<file path="src/rtl/pll_reset_sequencer_if.sv">
// pll_reset_sequencer_if
//   Groups the PLL supervision signals of pll_reset_sequencer.
//   master : board/PLL side, drives pll_locked and restart_req, observes the rest.
//   slave  : the sequencer itself.
// Signals:
//   pll_locked    PLL LOCK output, asynchronous to the reference clock
//   restart_req   single-cycle pulse requesting a full PLL restart
//   pll_resetb    to PLL RESETB, 0 holds the PLL in reset
//   cpu_reset_n   active-low core reset
//   ready         1 only in RUN, identical to cpu_reset_n
//   state         0 PLL_RESET, 1 WAIT_LOCK, 2 RELEASE, 3 RUN
//   lock_loss_cnt saturating count of lock losses in RELEASE/RUN
//   timeout_cnt   saturating count of WAIT_LOCK timeouts
interface pll_reset_sequencer_if;
    logic       pll_locked;
    logic       restart_req;
    logic       pll_resetb;
    logic       cpu_reset_n;
    logic       ready;
    logic [1:0] state;
    logic [7:0] lock_loss_cnt;
    logic [7:0] timeout_cnt;

    modport master (
        output pll_locked, restart_req,
        input  pll_resetb, cpu_reset_n, ready, state, lock_loss_cnt, timeout_cnt
    );

    modport slave (
        input  pll_locked, restart_req,
        output pll_resetb, cpu_reset_n, ready, state, lock_loss_cnt, timeout_cnt
    );
endinterface

</file>
<file path="src/rtl/pll_reset_sequencer.sv">
// pll_reset_sequencer
//   Supervises the iCE40 PLL and sequences the CPU core reset. Runs on the
//   16 MHz reference clock, never on the PLL output.
//   Holds the PLL in reset, waits for a debounced LOCK (with timeout/retry),
//   waits a settling delay, then releases the core. Loss of lock or a restart
//   request sends it back to PLL reset.
// Ports:
//   clock_in  16 MHz reference clock
//   reset_n   asynchronous active-low reset of this block
//   bus       pll_reset_sequencer_if.slave (lock/restart in, resets/status out)
module pll_reset_sequencer #(
    parameter int unsigned RESET_CYCLES  = 16,
    parameter int unsigned LOCK_STABLE   = 256,
    parameter int unsigned LOCK_TIMEOUT  = 65535,
    parameter int unsigned RELEASE_DELAY = 16,
    parameter int unsigned CNT_W         = 16
) (
    input  logic                 clock_in,
    input  logic                 reset_n,
    pll_reset_sequencer_if.slave bus
);

    typedef enum logic [1:0] {
        StPllReset = 2'd0,
        StWaitLock = 2'd1,
        StRelease  = 2'd2,
        StRun      = 2'd3
    } state_e;

    localparam logic [CNT_W-1:0] ResetLast   = CNT_W'(RESET_CYCLES - 1);
    localparam logic [CNT_W-1:0] StableLast  = CNT_W'(LOCK_STABLE - 1);
    localparam logic [CNT_W-1:0] TimeoutLast = CNT_W'(LOCK_TIMEOUT - 1);
    localparam logic [CNT_W-1:0] ReleaseLast = CNT_W'(RELEASE_DELAY - 1);

    // LOCK is asynchronous to clock_in; only locked_s is used beyond this point.
    logic sync_q;
    logic locked_s;

    always_ff @(posedge clock_in or negedge reset_n) begin
        if (!reset_n) begin
            sync_q   <= 1'b0;
            locked_s <= 1'b0;
        end else begin
            sync_q   <= bus.pll_locked;
            locked_s <= sync_q;
        end
    end

    state_e           state_q;
    state_e           state_d;
    logic [CNT_W-1:0] cyc_q;
    logic [CNT_W-1:0] stable_q;
    logic             pll_resetb_q;
    logic             cpu_reset_n_q;
    logic [7:0]       lock_loss_q;
    logic [7:0]       timeout_q;
    logic             lock_lost;
    logic             timed_out;

    // Next-state decode. cyc_q is the per-state cycle counter (reset hold,
    // lock timeout, release delay); it is cleared on every state change.
    always_comb begin
        state_d   = state_q;
        lock_lost = 1'b0;
        timed_out = 1'b0;
        case (state_q)
            StPllReset: begin
                // restart_req is deliberately ignored here
                if (cyc_q == ResetLast) begin
                    state_d = StWaitLock;
                end
            end
            StWaitLock: begin
                if (bus.restart_req) begin
                    state_d = StPllReset;
                end else if (locked_s && (stable_q == StableLast)) begin
                    // lock qualification wins over a coincident timeout
                    state_d = StRelease;
                end else if (cyc_q == TimeoutLast) begin
                    state_d   = StPllReset;
                    timed_out = 1'b1;
                end
            end
            StRelease: begin
                if (!locked_s) begin
                    state_d   = StPllReset;
                    lock_lost = 1'b1;
                end else if (bus.restart_req) begin
                    state_d = StPllReset;
                end else if (cyc_q == ReleaseLast) begin
                    state_d = StRun;
                end
            end
            StRun: begin
                // a lock loss coincident with restart_req is counted as a loss
                if (!locked_s) begin
                    state_d   = StPllReset;
                    lock_lost = 1'b1;
                end else if (bus.restart_req) begin
                    state_d = StPllReset;
                end
            end
            default: state_d = StPllReset;
        endcase
    end

    // State, counters and registered outputs. Outputs are decoded from
    // state_d so they change on the same edge as the state.
    always_ff @(posedge clock_in or negedge reset_n) begin
        if (!reset_n) begin
            state_q       <= StPllReset;
            cyc_q         <= '0;
            stable_q      <= '0;
            pll_resetb_q  <= 1'b0;
            cpu_reset_n_q <= 1'b0;
            lock_loss_q   <= 8'd0;
            timeout_q     <= 8'd0;
        end else begin
            state_q       <= state_d;
            pll_resetb_q  <= (state_d != StPllReset);
            cpu_reset_n_q <= (state_d == StRun);

            if (state_d != state_q) begin
                cyc_q    <= '0;
                stable_q <= '0;
            end else begin
                if (state_q != StRun) begin
                    cyc_q <= cyc_q + 1'b1;
                end
                if (state_q == StWaitLock) begin
                    stable_q <= locked_s ? stable_q + 1'b1 : '0;
                end
            end

            if (lock_lost && (lock_loss_q != 8'hFF)) begin
                lock_loss_q <= lock_loss_q + 8'd1;
            end
            if (timed_out && (timeout_q != 8'hFF)) begin
                timeout_q <= timeout_q + 8'd1;
            end
        end
    end

    assign bus.pll_resetb    = pll_resetb_q;
    assign bus.cpu_reset_n   = cpu_reset_n_q;
    assign bus.ready         = cpu_reset_n_q;
    assign bus.state         = state_q;
    assign bus.lock_loss_cnt = lock_loss_q;
    assign bus.timeout_cnt   = timeout_q;

endmodule

</file>
<file path="src/flat_wrapper.sv">
// flat-port wrapper written by rule: the top's interface ports become plain ports
module pll_reset_sequencer_flat 
#(
    parameter int unsigned RESET_CYCLES  = 16,
    parameter int unsigned LOCK_STABLE   = 256,
    parameter int unsigned LOCK_TIMEOUT  = 65535,
    parameter int unsigned RELEASE_DELAY = 16,
    parameter int unsigned CNT_W         = 16
)
  (clock_in, reset_n, bus_pll_locked, bus_restart_req, bus_pll_resetb, bus_cpu_reset_n, bus_ready, bus_state, bus_lock_loss_cnt, bus_timeout_cnt);
  pll_reset_sequencer_if bus_i ();
  input  logic clock_in;
  input  logic reset_n;
  input wire logic [$bits(bus_i.pll_locked)-1:0] bus_pll_locked;
  input wire logic [$bits(bus_i.restart_req)-1:0] bus_restart_req;
  output wire logic [$bits(bus_i.pll_resetb)-1:0] bus_pll_resetb;
  output wire logic [$bits(bus_i.cpu_reset_n)-1:0] bus_cpu_reset_n;
  output wire logic [$bits(bus_i.ready)-1:0] bus_ready;
  output wire logic [$bits(bus_i.state)-1:0] bus_state;
  output wire logic [$bits(bus_i.lock_loss_cnt)-1:0] bus_lock_loss_cnt;
  output wire logic [$bits(bus_i.timeout_cnt)-1:0] bus_timeout_cnt;
  assign bus_i.pll_locked = bus_pll_locked;
  assign bus_i.restart_req = bus_restart_req;
  assign bus_pll_resetb = bus_i.pll_resetb;
  assign bus_cpu_reset_n = bus_i.cpu_reset_n;
  assign bus_ready = bus_i.ready;
  assign bus_state = bus_i.state;
  assign bus_lock_loss_cnt = bus_i.lock_loss_cnt;
  assign bus_timeout_cnt = bus_i.timeout_cnt;
  pll_reset_sequencer #(.RESET_CYCLES(RESET_CYCLES), .LOCK_STABLE(LOCK_STABLE), .LOCK_TIMEOUT(LOCK_TIMEOUT), .RELEASE_DELAY(RELEASE_DELAY), .CNT_W(CNT_W)) u_core (.clock_in(clock_in), .reset_n(reset_n), .bus(bus_i));
endmodule
</file>
<file path="config.mk">
export PLATFORM = ihp-sg13g2
export DESIGN_NAME = pll_reset_sequencer_flat
export DESIGN_NICKNAME = d
export VERILOG_FILES = /design/src/rtl/pll_reset_sequencer_if.sv /design/src/rtl/pll_reset_sequencer.sv /design/src/flat_wrapper.sv
export SDC_FILE = /design/constraint.sdc
export NUM_CORES = 1
export LEC_CHECK = 0
export ABC_AREA = 1
export BUFFER_PORTS_ARGS = -buffer_cell sg13g2_buf_2
export CAP_MARGIN = 25
export CORE_MARGIN = 20
export CORE_UTILIZATION = 40
export CTS_CLUSTER_SIZE = 7
export DETAILED_ROUTE_END_ITERATION = 8
export SLEW_MARGIN = 0
export SYNTH_ARGS = -nofsm -noshare
export SYNTH_HDL_FRONTEND = slang
export SYNTH_SLANG_ARGS = --single-unit
export TNS_END_PERCENT = 30
</file>
<file path="constraint.sdc">
create_clock -name clock_in -period 3.35 [get_ports clock_in]
set_input_delay 0.1675 -clock clock_in [delete_from_list [all_inputs] [get_ports clock_in]]
set_output_delay 0.1675 -clock clock_in [all_outputs]
set_load 0.02 [all_outputs]
</file>
Word level (Yosys, flattened, before mapping)
Index checks and enable logic that the tools add are counted.
- flip-flop bits (word level): 54
- input bits: 4
- output and inout port bits: 21
- add/sub/neg operators: 4
- equality and inequality tests: 11
- mux-type cells: 21
- reductions and logical operators: 8
- operators with widths (cell ; count):
    16-bit two-way mux ; 5
    16-bit by 1-bit adder with 16-bit output, second input constant ; 2
    2-bit two-way mux ; 9
    8-bit by 1-bit adder with 8-bit output, second input constant ; 2
    16-bit equality test, second input constant ; 1
    16-bit by 4-bit equality test with 1-bit output, second input constant ; 1
    16-bit by 8-bit equality test with 1-bit output, second input constant ; 1
    8-bit inequality test, second input constant ; 2
    2-bit case mux with 4 select lines ; 1
    2-bit equality test, second input constant ; 3
    1-bit two-way mux ; 6
    2-bit nonzero test ; 3
    1-bit logical AND ; 3
    2-bit by 1-bit equality test with 1-bit output, second input constant ; 1
    2-bit zero test ; 1
    2-bit inequality test ; 1
    2-bit inequality test, second input constant ; 1
    2-bit OR reduction ; 1

Longest topological paths before layout
Gate-level depths: netlist of the first run.
- word-level depth: 7
- gate-level depth with buffers: 14
- depth with buffers taken out: 13

Least setup slack after synthesis of the first run
OpenSTA, ideal clock, no wires.
- path kind: register to register
- start: reg u_core.state_q[0], in the netlist u_core.bus.state[0]
- end: reg u_core.stable_q[10]
- library setup time: 131 ps
- arrival time: 1375 ps
- required time: 3219 ps
- path slack: 1844 ps
- cell stages (with the launch flop): 13
- path buffers: 2
- clock period less this slack: 1506 ps
- cell sequence: dfrbpq_1 > inv_1 > nor2_1 > inv_1 > nor2_1 > nand3_1 > nand3_1 > nand3_1 > buf_4 > nor2_2 > buf_2 > nand2_1 > o21ai_1
- word-level cells in the longest chain between the ends: 6
- elaborated cells on any way between the ends: 17
- those cells by class: 4 x eq/ne; 11 x mux; 2 x reduce/logical
- ends and longest elaborated chain (item ; line ; text):
    start, declared ; pll_reset_sequencer.sv:49 ; state_e state_q;
    start signal, assigned ; pll_reset_sequencer.sv:111 ; state_q <= StPllReset;
    start signal, assigned ; pll_reset_sequencer.sv:119 ; state_q <= state_d;
    2-bit two-way mux (on tied branches) ; pll_reset_sequencer.sv:90, pll_reset_sequencer.sv:79 ;
    2-bit two-way mux (on tied branches) ; pll_reset_sequencer.sv:88, pll_reset_sequencer.sv:76 ;
    2-bit two-way mux (on tied branches) ; pll_reset_sequencer.sv:85, pll_reset_sequencer.sv:74 ;
    2-bit case mux with 4 select lines ; pll_reset_sequencer.sv:66 ; case (state_q)
    2-bit inequality test ; pll_reset_sequencer.sv:123 ; if (state_d != state_q) begin
    16-bit two-way mux / 2-bit nonzero test (equally long branches) ; n/a ;
    end signal, assigned ; pll_reset_sequencer.sv:131 ; stable_q <= locked_s ? stable_q + 1'b1 : '0;
    end, declared ; pll_reset_sequencer.sv:52 ; logic [CNT_W-1:0] stable_q;
Parallel ways exist; a longest one is shown, timed or not.
A chain may end at the register's enable or synchronous reset.

Final worst setup path of the first run
- start: reg u_core.stable_q[0]
- end: reg u_core.stable_q[8]
- word-level cells in the longest chain between the ends: 7
- elaborated cells on any way between the ends: 11
- those cells by class: 1 x add/sub; 2 x eq/ne; 6 x mux; 2 x reduce/logical
- ends and longest elaborated chain (item ; line ; text):
    16-bit by 8-bit equality test with 1-bit output (*) ; pll_reset_sequencer.sv:76 ; end else if (locked_s && (stable_q == StableLast)) begin
    1-bit logical AND (*) ; pll_reset_sequencer.sv:76 ;
    2-bit two-way mux (*) ; pll_reset_sequencer.sv:76 ;
    2-bit two-way mux (*) ; pll_reset_sequencer.sv:74 ; if (bus.restart_req) begin
    2-bit case mux with 4 select lines (*) ; pll_reset_sequencer.sv:66 ;
    net u_core.state_d[0] ; pll_reset_sequencer.sv:50 ; state_e state_d;
    2-bit inequality test (*) ; pll_reset_sequencer.sv:123 ;
    16-bit two-way mux / 2-bit nonzero test (equally long branches) ; n/a ;
The timed path passes the listed nets; every way through them passes the cells marked *. The select of a mux whose other input is x is not followed.

==> results of run 1 <==
## worst register-to-register path, stage delays in order, from the launching register on
cell	delay (ns)
dfrbpq_1	0.20
nand2_2	0.08
nor2_2	0.10
nand4_1	0.20
nor2_2	0.12
nand2_2	0.08
nand3_1	0.07
nand2_2	0.08
nand2_2	0.04
inv_1	0.05
nor3_2	0.23
nand2_2	0.12
buf_1	0.18
o21ai_1	0.12
## per-stage QoR
stage | utilization | hold WS, ns
after floorplan | - | 0.184
after global placement | 0.451 | 0.187
after detailed placement | 0.451 | 0.184
after CTS | 0.464 | 0.00759
after global routing | 0.466 | 0.111
final | 0.466 | 0.132
## synth_stat cells
cell / count
xor2_1: 6
or2_2: 1
nand2_1: 40
nor2_1: 37
buf_2: 1
nand3b_1: 1
a21oi_1: 17
nor2b_1: 9
nand3_1: 14
nor3_1: 21
nor3_2: 1
inv_1: 29
xnor2_1: 15
buf_1: 2
o21ai_1: 12
and2_1: 3
buf_4: 1
nand2_2: 6
nand4_1: 4
nor4_1: 4
and3_1: 2
nand2b_1: 6
dfrbpq_1: 54
nor2_2: 3
## repair_timing
action | in CTS | in global routing
setup buffers | 0 | 0
hold buffers | 0 | 1
gates resized for setup | 0 | 0
setup endpoints to repair | 0 | 0
endpoints found under the hold margin | 0 | 1
## per-layer routing
metal	vias to the layer above	track usage
Metal5	-	0
Metal2	844	0.112
Metal3	13	0.0697
Metal4	0	0
Metal1	1068	-
## cell families after synthesis
logic type / after synthesis / synth area share
flip-flops: 54 / 0.563
buffers and inverters: 33 / 0.0417
AND/OR/NAND/NOR: 152 / 0.275
XOR/XNOR: 21 / 0.0649
AO/OA/AOI/OAI: 29 / 0.0560
## cells in the final DEF, fill, tap and decap left out, types with 2 or more instances in the layout
cell,instances
and2_1,3
dfrbpq_1,54
buf_1,13
buf_2,24
nand4_1,4
nand2_1,40
nor3_1,21
and3_1,2
nand2_2,6
nand2b_1,6
nor2_2,3
o21ai_1,12
buf_4,9
xnor2_1,15
nor2_1,37
nor2b_1,9
inv_1,31
a21oi_1,17
xor2_1,6
nand3_1,14
nor4_1,4
## flip-flops by register name, summed over array words and instances, names as in the netlist
register	flops
u_core.cyc_q	16
u_core.stable_q	16
u_core.bus.lock_loss_cnt	8
u_core.bus.timeout_cnt	8
u_core.bus.state	2
u_core.bus.cpu_reset_n	1
u_core.bus.pll_resetb	1
u_core.locked_s	1
u_core.sync_q	1
## path summary, 6_finish.rpt
kind	to	depth (start not counted)	slack (ns)
hold / removal	u_core.bus.timeout_cnt[4]	1	0.13
setup reg to reg	u_core.stable_q[8]	13	1.56
min in group clock_in	u_core.locked_s	0	0.20
hold reg to reg	u_core.locked_s	0	0.20
setup / recovery	u_core.stable_q[8]	13	1.56
max in group asynchronous	u_core.stable_q[0]	4	2.51
## cell type report
class | count | area, µm² | area share
clock buffer | 9 | 131 | 0.0255
clock inverter | 2 | 10.9 | 0.00212
inverter | 29 | 158 | 0.0308
multi-input combinational | 202 | 1860 | 0.362
sequential | 54 | 2650 | 0.516
timing repair buffer | 38 | 328 | 0.0640
## power by group
part           switching, µW  internal [µW]
Sequential              18.4            927
Clock                    129            101
Combinational            154           66.1
Total                    302           1090
==> run metrics, run 1 <==
Metal2 Wirelength 3770 µm; CTS buffer count 9; Warnings, synthesis 1; largest net degree at the start of global routing 9; CP max FO 8; Mean Syn Cell Area 16.3 µm²; Worst path top cell family by delay simple AND/OR/NAND/NOR gates; Critical path origin u_core.stable_q[0]; Sinks on Clock Net 54; Iter 0 DRT Violations 95; setup TNS 0 ns; Clock Skew 0.00545 ns; Fillers between 600 and 700; residual DRC count 0; Worst-Skew Late Latency 0.23 ns; final setup violation count 0; max frequency 0.558 GHz; RSZ-0062 raised after global routing no; post-DP HPWL 5320 µm; Final min period 1.79 ns; DP Area 4970 µm²; post-route cell area roughly 5000 µm²; placed insts approximately 320; Final nets 338; Die Wd 148 µm; FF+latch count, synth 54; GR Overflow Total 0; Bufs and invs on worst path 2; CP peak stage delay 0.23 ns; I/O Buffers 24; Tapcell Cnt 0; IO Pins 25; first-pass GRT wire length 11000 µm; Vias 1925; ANT nets after route 0; CP cell instances nand2_2 -> nor2_2 -> nand4_1 -> nor2_2 -> nand2_2 -> nand3_1 -> nand2_2 -> nand2_2 -> inv_1 -> nor3_2 -> nand2_2 -> buf_1 -> o21ai_1; CTS tree built; CP Launch Type register; Hold WC Path Type input pin to async pin; GP Congestion between 0.4 and 0.5; vias in the first global route 1914; critical path arrival 1.89 ns; final worst slack between 1.5 and 2 ns; initial antenna violation count 0; detailed-route wire length per cell 20.5 µm; Yosys top cell by area dfrbpq_1; leak pwr 0.387 µW; MaxCap Viol Count 0; most frequent CP cell nand2_2; GRT Overall Usage 0.0442; Hold Violations, Final 0; area grow syn2layout 9.19%; post-synth net total between 200 and 300; WL final 6830 µm; Post-Syn Area 4700 µm²; highest-delay cell along the critical path nor3_2; top post-synthesis cells by area dfrbpq_1 56%, nand2_1 6.2%, nor2_1 5.7%; final slew viol count 0; Slew @ Worst Pin around 0.29 ns; pre-CTS setup slack 1.54 ns; post-route insts no fill about 330; Distinct cells, synth 24; drt first pass iters 4; Cells after Synth a little under 300; Crit path required time 3.45 ns; clock buffer depth 2; crit path kind register to register; maximum VDD drop 1.82 mV; Metal4 wire length 64 µm; top cell type's share of synthesized area 0.563; worst r2r src u_core.stable_q[0]; CTS Root Cell buf_4; Power Density 272 nW/µm²; register area share after synthesis 0.563; max-fanout violation count 0; Initial Util 0.426; Metal3 WL 2990 µm; register clock-pin slew on the reported worst setup and hold paths 0.05 ns; DR vias/cell 5.76; Die Height 148 µm; Setup crit end kind register; CTS H-tree lvls 3; run status finished clean; die area about 22000 µm²; core area 11000 µm²; final worst-path cycle share 0.535; Antenna Cells 0; Max Used Layer Metal4; Tot Pwr 1400 µW; cell row count 27; Slew HR 0.884; share of layout cells above drive strength 1 0.132
Note: power is estimated with default switching activity, not from simulation.
==> run 2, diff against run 1 <==
==> constraint.sdc (replaced) <==
create_clock -name clock_in -period 1.7 [get_ports clock_in]
set_input_delay 0.085 -clock clock_in [delete_from_list [all_inputs] [get_ports clock_in]]
set_output_delay 0.085 -clock clock_in [all_outputs]
set_load 0.02 [all_outputs]
==> run metrics, run 2 (same netlist as run 1, synthesis figures left out) <==
run status finished clean; Crit path required time 1.80 ns; commonest non-fill, non-tap cells in the layout 54 x dfrbpq_1, 40 x nand2_1, 37 x nor2_1; Clock Skew 0.00863 ns; register clock-pin slew on the reported worst setup and hold paths 0.05 ns; post-DP HPWL 5410 µm; Sinks on Clock Net 54; Initial Util 0.426; Setup crit end kind register; Antenna Cells 0; final slew viol count 0; MaxCap Viol Count 0; post-route insts no fill 344; CTS buffer count 9; critical path arrival 1.63 ns; Slew @ Worst Pin around 0.23 ns; GP Congestion 0.471; die area 22000 µm²; Hold Violations, Final 0; CTS tree built; Die Wd 148 µm; Iter 0 DRT Violations 100; maximum VDD drop around 6.3 mV; Power Density between 500 and 600 nW/µm²; Final nets 348; largest net degree at the start of global routing 9; DP Area 5040 µm²; Die Height around 150 µm; Hold WC Path Type input pin to async pin; Vias 1955; post-route cell area 5230 µm²; WHS between 0.07 and 0.08 ns; placed insts between 300 and 400; area grow syn2layout 11.2%; CTS H-tree lvls 3; drt first pass iters 4; GR Overflow Total 0; Tapcell Cnt 0; CP max FO 8; GRT Overall Usage 0.0450; final worst-path cycle share 0.899; cell row count 27; I/O Buffers 24; ANT nets after route 0; CP Launch Type register; Util after Layout 0.474; share of layout cells above drive strength 1 0.140; detailed-route wire length per cell 20.4 µm; Worst-Skew Late Latency 0.23 ns; clock buffer depth 2; residual DRC count 0; initial antenna violation count 0; leak pwr 0.383 µW; first-pass GRT wire length 11200 µm; WL final 7030 µm; IO Pins 25; crit path kind register to register; vias in the first global route about 2000; DR vias/cell 5.68; max-fanout violation count 0; Slew HR 0.910; top flop regs u_core.cyc_q: 16 flops, u_core.stable_q: 16 flops; CTS Root Cell buf_4; RSZ-0062 raised after global routing no; final setup violation count 0; most common cell after layout, fill and taps aside dfrbpq_1; core area 11000 µm²; max frequency about 0.65 GHz; setup TNS 0 ns; Final min period 1.53 ns
-- run 2: cell count changes in the layout (fill, tap and decap cells not counted), sizes merged --
cell | previous run | this run
buf | 46 | 56
-- run 2: timing repair --
action,4_1_cts,5_1_grt
hold buffers,1,0
setup endpoints to repair,0,17
hold endpoints to repair,1,0
gates resized for setup,0,3
setup buffers,0,1
-- run 2: critical path, stage by stage, from the launching register on --
cell and delay (ns):
dfrbpq_1 0.20, nand2_2 0.07, nor2_2 0.10, nand4_1 0.14, nor2_2 0.10, nand2_2 0.07, nand3_1 0.07, nand2_2 0.08
nand2_2 0.04, nand3_1 0.11, buf_1 0.17, buf_2 0.15, nor3_1 0.10
-- run 2: final cells by class --
type	count	area, µm²
Fill cell	653	5800
Sequential cell	54	2650
Multi-Input combinational cell	202	1880
Timing Repair Buffer	48	405
Inverter	29	158
Clock buffer	9	131
Clock inverter	2	10.9
-- run 2: metrics by stage --
step / setup slack [ns] / power [µW]
final: 0.172 / 2770
after global routing: 0.00972 / 2900
after CTS: 0.104 / 2790
after detailed placement: 0.129 / 2330
after global placement: 0.166 / 2330
after floorplan: 0.194 / 2200
-- run 2: layer usage --
layer,vias to the layer above,track usage,routed length [µm]
Metal5,-,0,0
Metal2,843,0.111,3720
Metal3,19,0.0734,3170
Metal1,1093,-,-
Metal4,0,0,135
-- run 2: worst paths after layout --
kind	start	to	slack, ns	depth (start not counted)
setup / recovery	u_core.stable_q[0]	u_core.cyc_q[12]	0.17	12
hold reg to reg	u_core.sync_q	u_core.locked_s	0.21	0
hold / removal	reset_n	u_core.bus.state[0]	0.07	1
max in group asynchronous	reset_n	u_core.stable_q[10]	1.10	3
setup reg to reg	u_core.stable_q[0]	u_core.cyc_q[12]	0.17	12
min in group clock_in	bus_restart_req	u_core.bus.state[0]	0.16	4
-- run 2: power by group --
part | internal [µW] | switching, µW
registers | 1830 | 33.8
clock network | 199 | 261
logic | 141 | 308
==> run 3, diff against run 2 <==
--- a/config.mk
+++ b/config.mk
@@ -8,8 +8,10 @@
 export ABC_AREA = 1
 export BUFFER_PORTS_ARGS = -buffer_cell sg13g2_buf_2
 export CAP_MARGIN = 25
+export CORE_ASPECT_RATIO = 0.75
 export CORE_MARGIN = 20
 export CORE_UTILIZATION = 40
+export CTS_BUF_LIST = sg13g2_buf_2 sg13g2_buf_4 sg13g2_buf_8
 export CTS_CLUSTER_SIZE = 7
 export DETAILED_ROUTE_END_ITERATION = 8
 export SLEW_MARGIN = 0
==> constraint.sdc (replaced) <==
create_clock -name clock_in -period 1.8 [get_ports clock_in]
set_input_delay 0.09 -clock clock_in [delete_from_list [all_inputs] [get_ports clock_in]]
set_output_delay 0.09 -clock clock_in [all_outputs]
set_load 0.02 [all_outputs]
==> run metrics, run 3 (same netlist as run 1, synthesis figures left out) <==
cell row count 24; top flop regs u_core.cyc_q: 16 flops, u_core.stable_q: 16 flops; critical path arrival 1.76 ns; area grow syn2layout 10.9%; residual DRC count 0; Final min period 1.63 ns; Antenna Cells 0; crit path kind register to register; first-pass GRT wire length ~12000 µm; post-DP HPWL 5450 µm; share of layout cells above drive strength 1 0.143; Crit path required time ~1.9 ns; most common cell after layout, fill and taps aside dfrbpq_1; MaxCap Viol Count 0; ANT nets after route 0; final slew viol count 0; CP max FO 8; Worst-Skew Late Latency 0.24 ns; Fillers a little under 700; core area between 10000 and 15000 µm²; Tapcell Cnt 0; leak pwr 0.402 µW; Clock Skew ~0.0078 ns; vias in the first global route 2083; Slew HR 0.908; CP Launch Type register; GP Congestion 0.525; highest-delay cell along the critical path dfrbpq_1; CTS H-tree lvls 3; WL final 7110 µm; die area roughly 22000 µm²; Initial Util 0.415; CTS tree built; Die Wd between 150 and 200 µm; max-fanout violation count 0; Hold WC Path Type input pin to async pin; Power Density 508 nW/µm²; CTS Root Cell buf_4; Slew @ Worst Pin 0.232 ns; register clock-pin slew on the reported worst setup and hold paths 0.05 ns; Vias 1993; run status finished clean; most frequent CP cell nand2_2; drt first pass iters 5; IO Pins 25; Setup crit end kind register; WHS 0.0544 ns; CP peak stage delay 0.22 ns; Final nets 347; initial antenna violation count 0; CTS buffer count 9; RSZ-0062 raised after global routing yes; DR vias/cell 5.81; Iter 0 DRT Violations 45; GR Overflow Total 0; final worst-path cycle share 0.907; GRT Overall Usage 0.0469; I/O Buffers 24; largest net degree at the start of global routing 9; commonest non-fill, non-tap cells in the layout 54 x dfrbpq_1, 40 x nand2_1, 37 x nor2_1; DP Area ~5000 µm²; pre-CTS setup slack 0.0641 ns; post-route cell area ~5200 µm²; maximum VDD drop ~4.9 mV; final worst slack 0.167 ns; max frequency 0.612 GHz; CP cell instances nand2_2 -> nor2_2 -> nand4_1 -> buf_4 -> nor2_2 -> nand2_2 -> nand3_1 -> nand2_2 -> nand2_2 -> nand3_1 -> nor2_2 -> buf_1 -> nor2_1 -> nor2_1 -> nor2_1; Hold Violations, Final 0; clock buffer depth 2; final setup violation count 0; detailed-route wire length per cell 20.7 µm; Sinks on Clock Net 54; Die Height 134 µm; setup TNS 0 ns
==> run 3: final cells by class <==
class,instances,area (µm²),share of cell area
Sequential cell,54,2650,0.508
Multi-Input combinational cell,202,1860,0.357
Timing Repair Buffer,47,408,0.0783
Inverter,29,158,0.0303
Clock buffer,9,131,0.0251
Clock inverter,2,10.9,0.00209
==> run 3: what timing repair did <==
action / 4_1_cts / 5_1_grt
setup endpoints to repair: 0 / 23
endpoints found under the hold margin: 1 / 0
setup buffers: 0 / 1
hold buffers: 1 / 0
resized for setup: 0 / 3
==> run 3: final timing paths <==
kind                                    startpoint                           to  slack, ns  depth (start not counted)
worst max-delay path            u_core.stable_q[3]           u_core.stable_q[1]       0.17                         15
worst min-delay path                       reset_n  u_core.bus.lock_loss_cnt[4]       0.05                          1
worst max register to register  u_core.stable_q[3]           u_core.stable_q[1]       0.17                         15
worst min register to register       u_core.sync_q              u_core.locked_s       0.20                          0
max in group asynchronous                  reset_n             u_core.cyc_q[10]       1.22                          3
min in group clock_in              bus_restart_req          u_core.bus.state[0]       0.14                          4
==> run 3: per-stage QoR <==
step,utilization,instances,total power [µW]
3_5_place_dp,0.445,330,2210
6_report,0.460,343,2650
4_1_cts,0.458,342,2650
5_1_grt,0.460,343,2770
3_3_place_gp,0.445,330,2210
2_1_floorplan,-,289,2070
==> run 3: metal layers <==
metal / global-route usage / vias up / routed length (µm) / share of wire
Metal1: - / 1086 / - / -
Metal4: 0 / 2 / 77 / 0.011
Metal5: 0 / - / 1 / 0.00014
Metal3: 0.0917 / 22 / 3750 / 0.53
Metal2: 0.0958 / 883 / 3270 / 0.46
==> run 3: report_power, final <==
group / internal, µW / total, µW / switching (µW)
Clock: 188 / 441 / 253
Sequential: 1720 / 1760 / 34.0
Combinational: 144 / 449 / 305
==> run 3: critical path, delay by kind of cell, from the launching register on <==
kind / cells / cell delay [ns]
buffers and inverters: 2 / 0.29
DFF: 1 / 0.22
and+or+nand+nor: 13 / 1.00
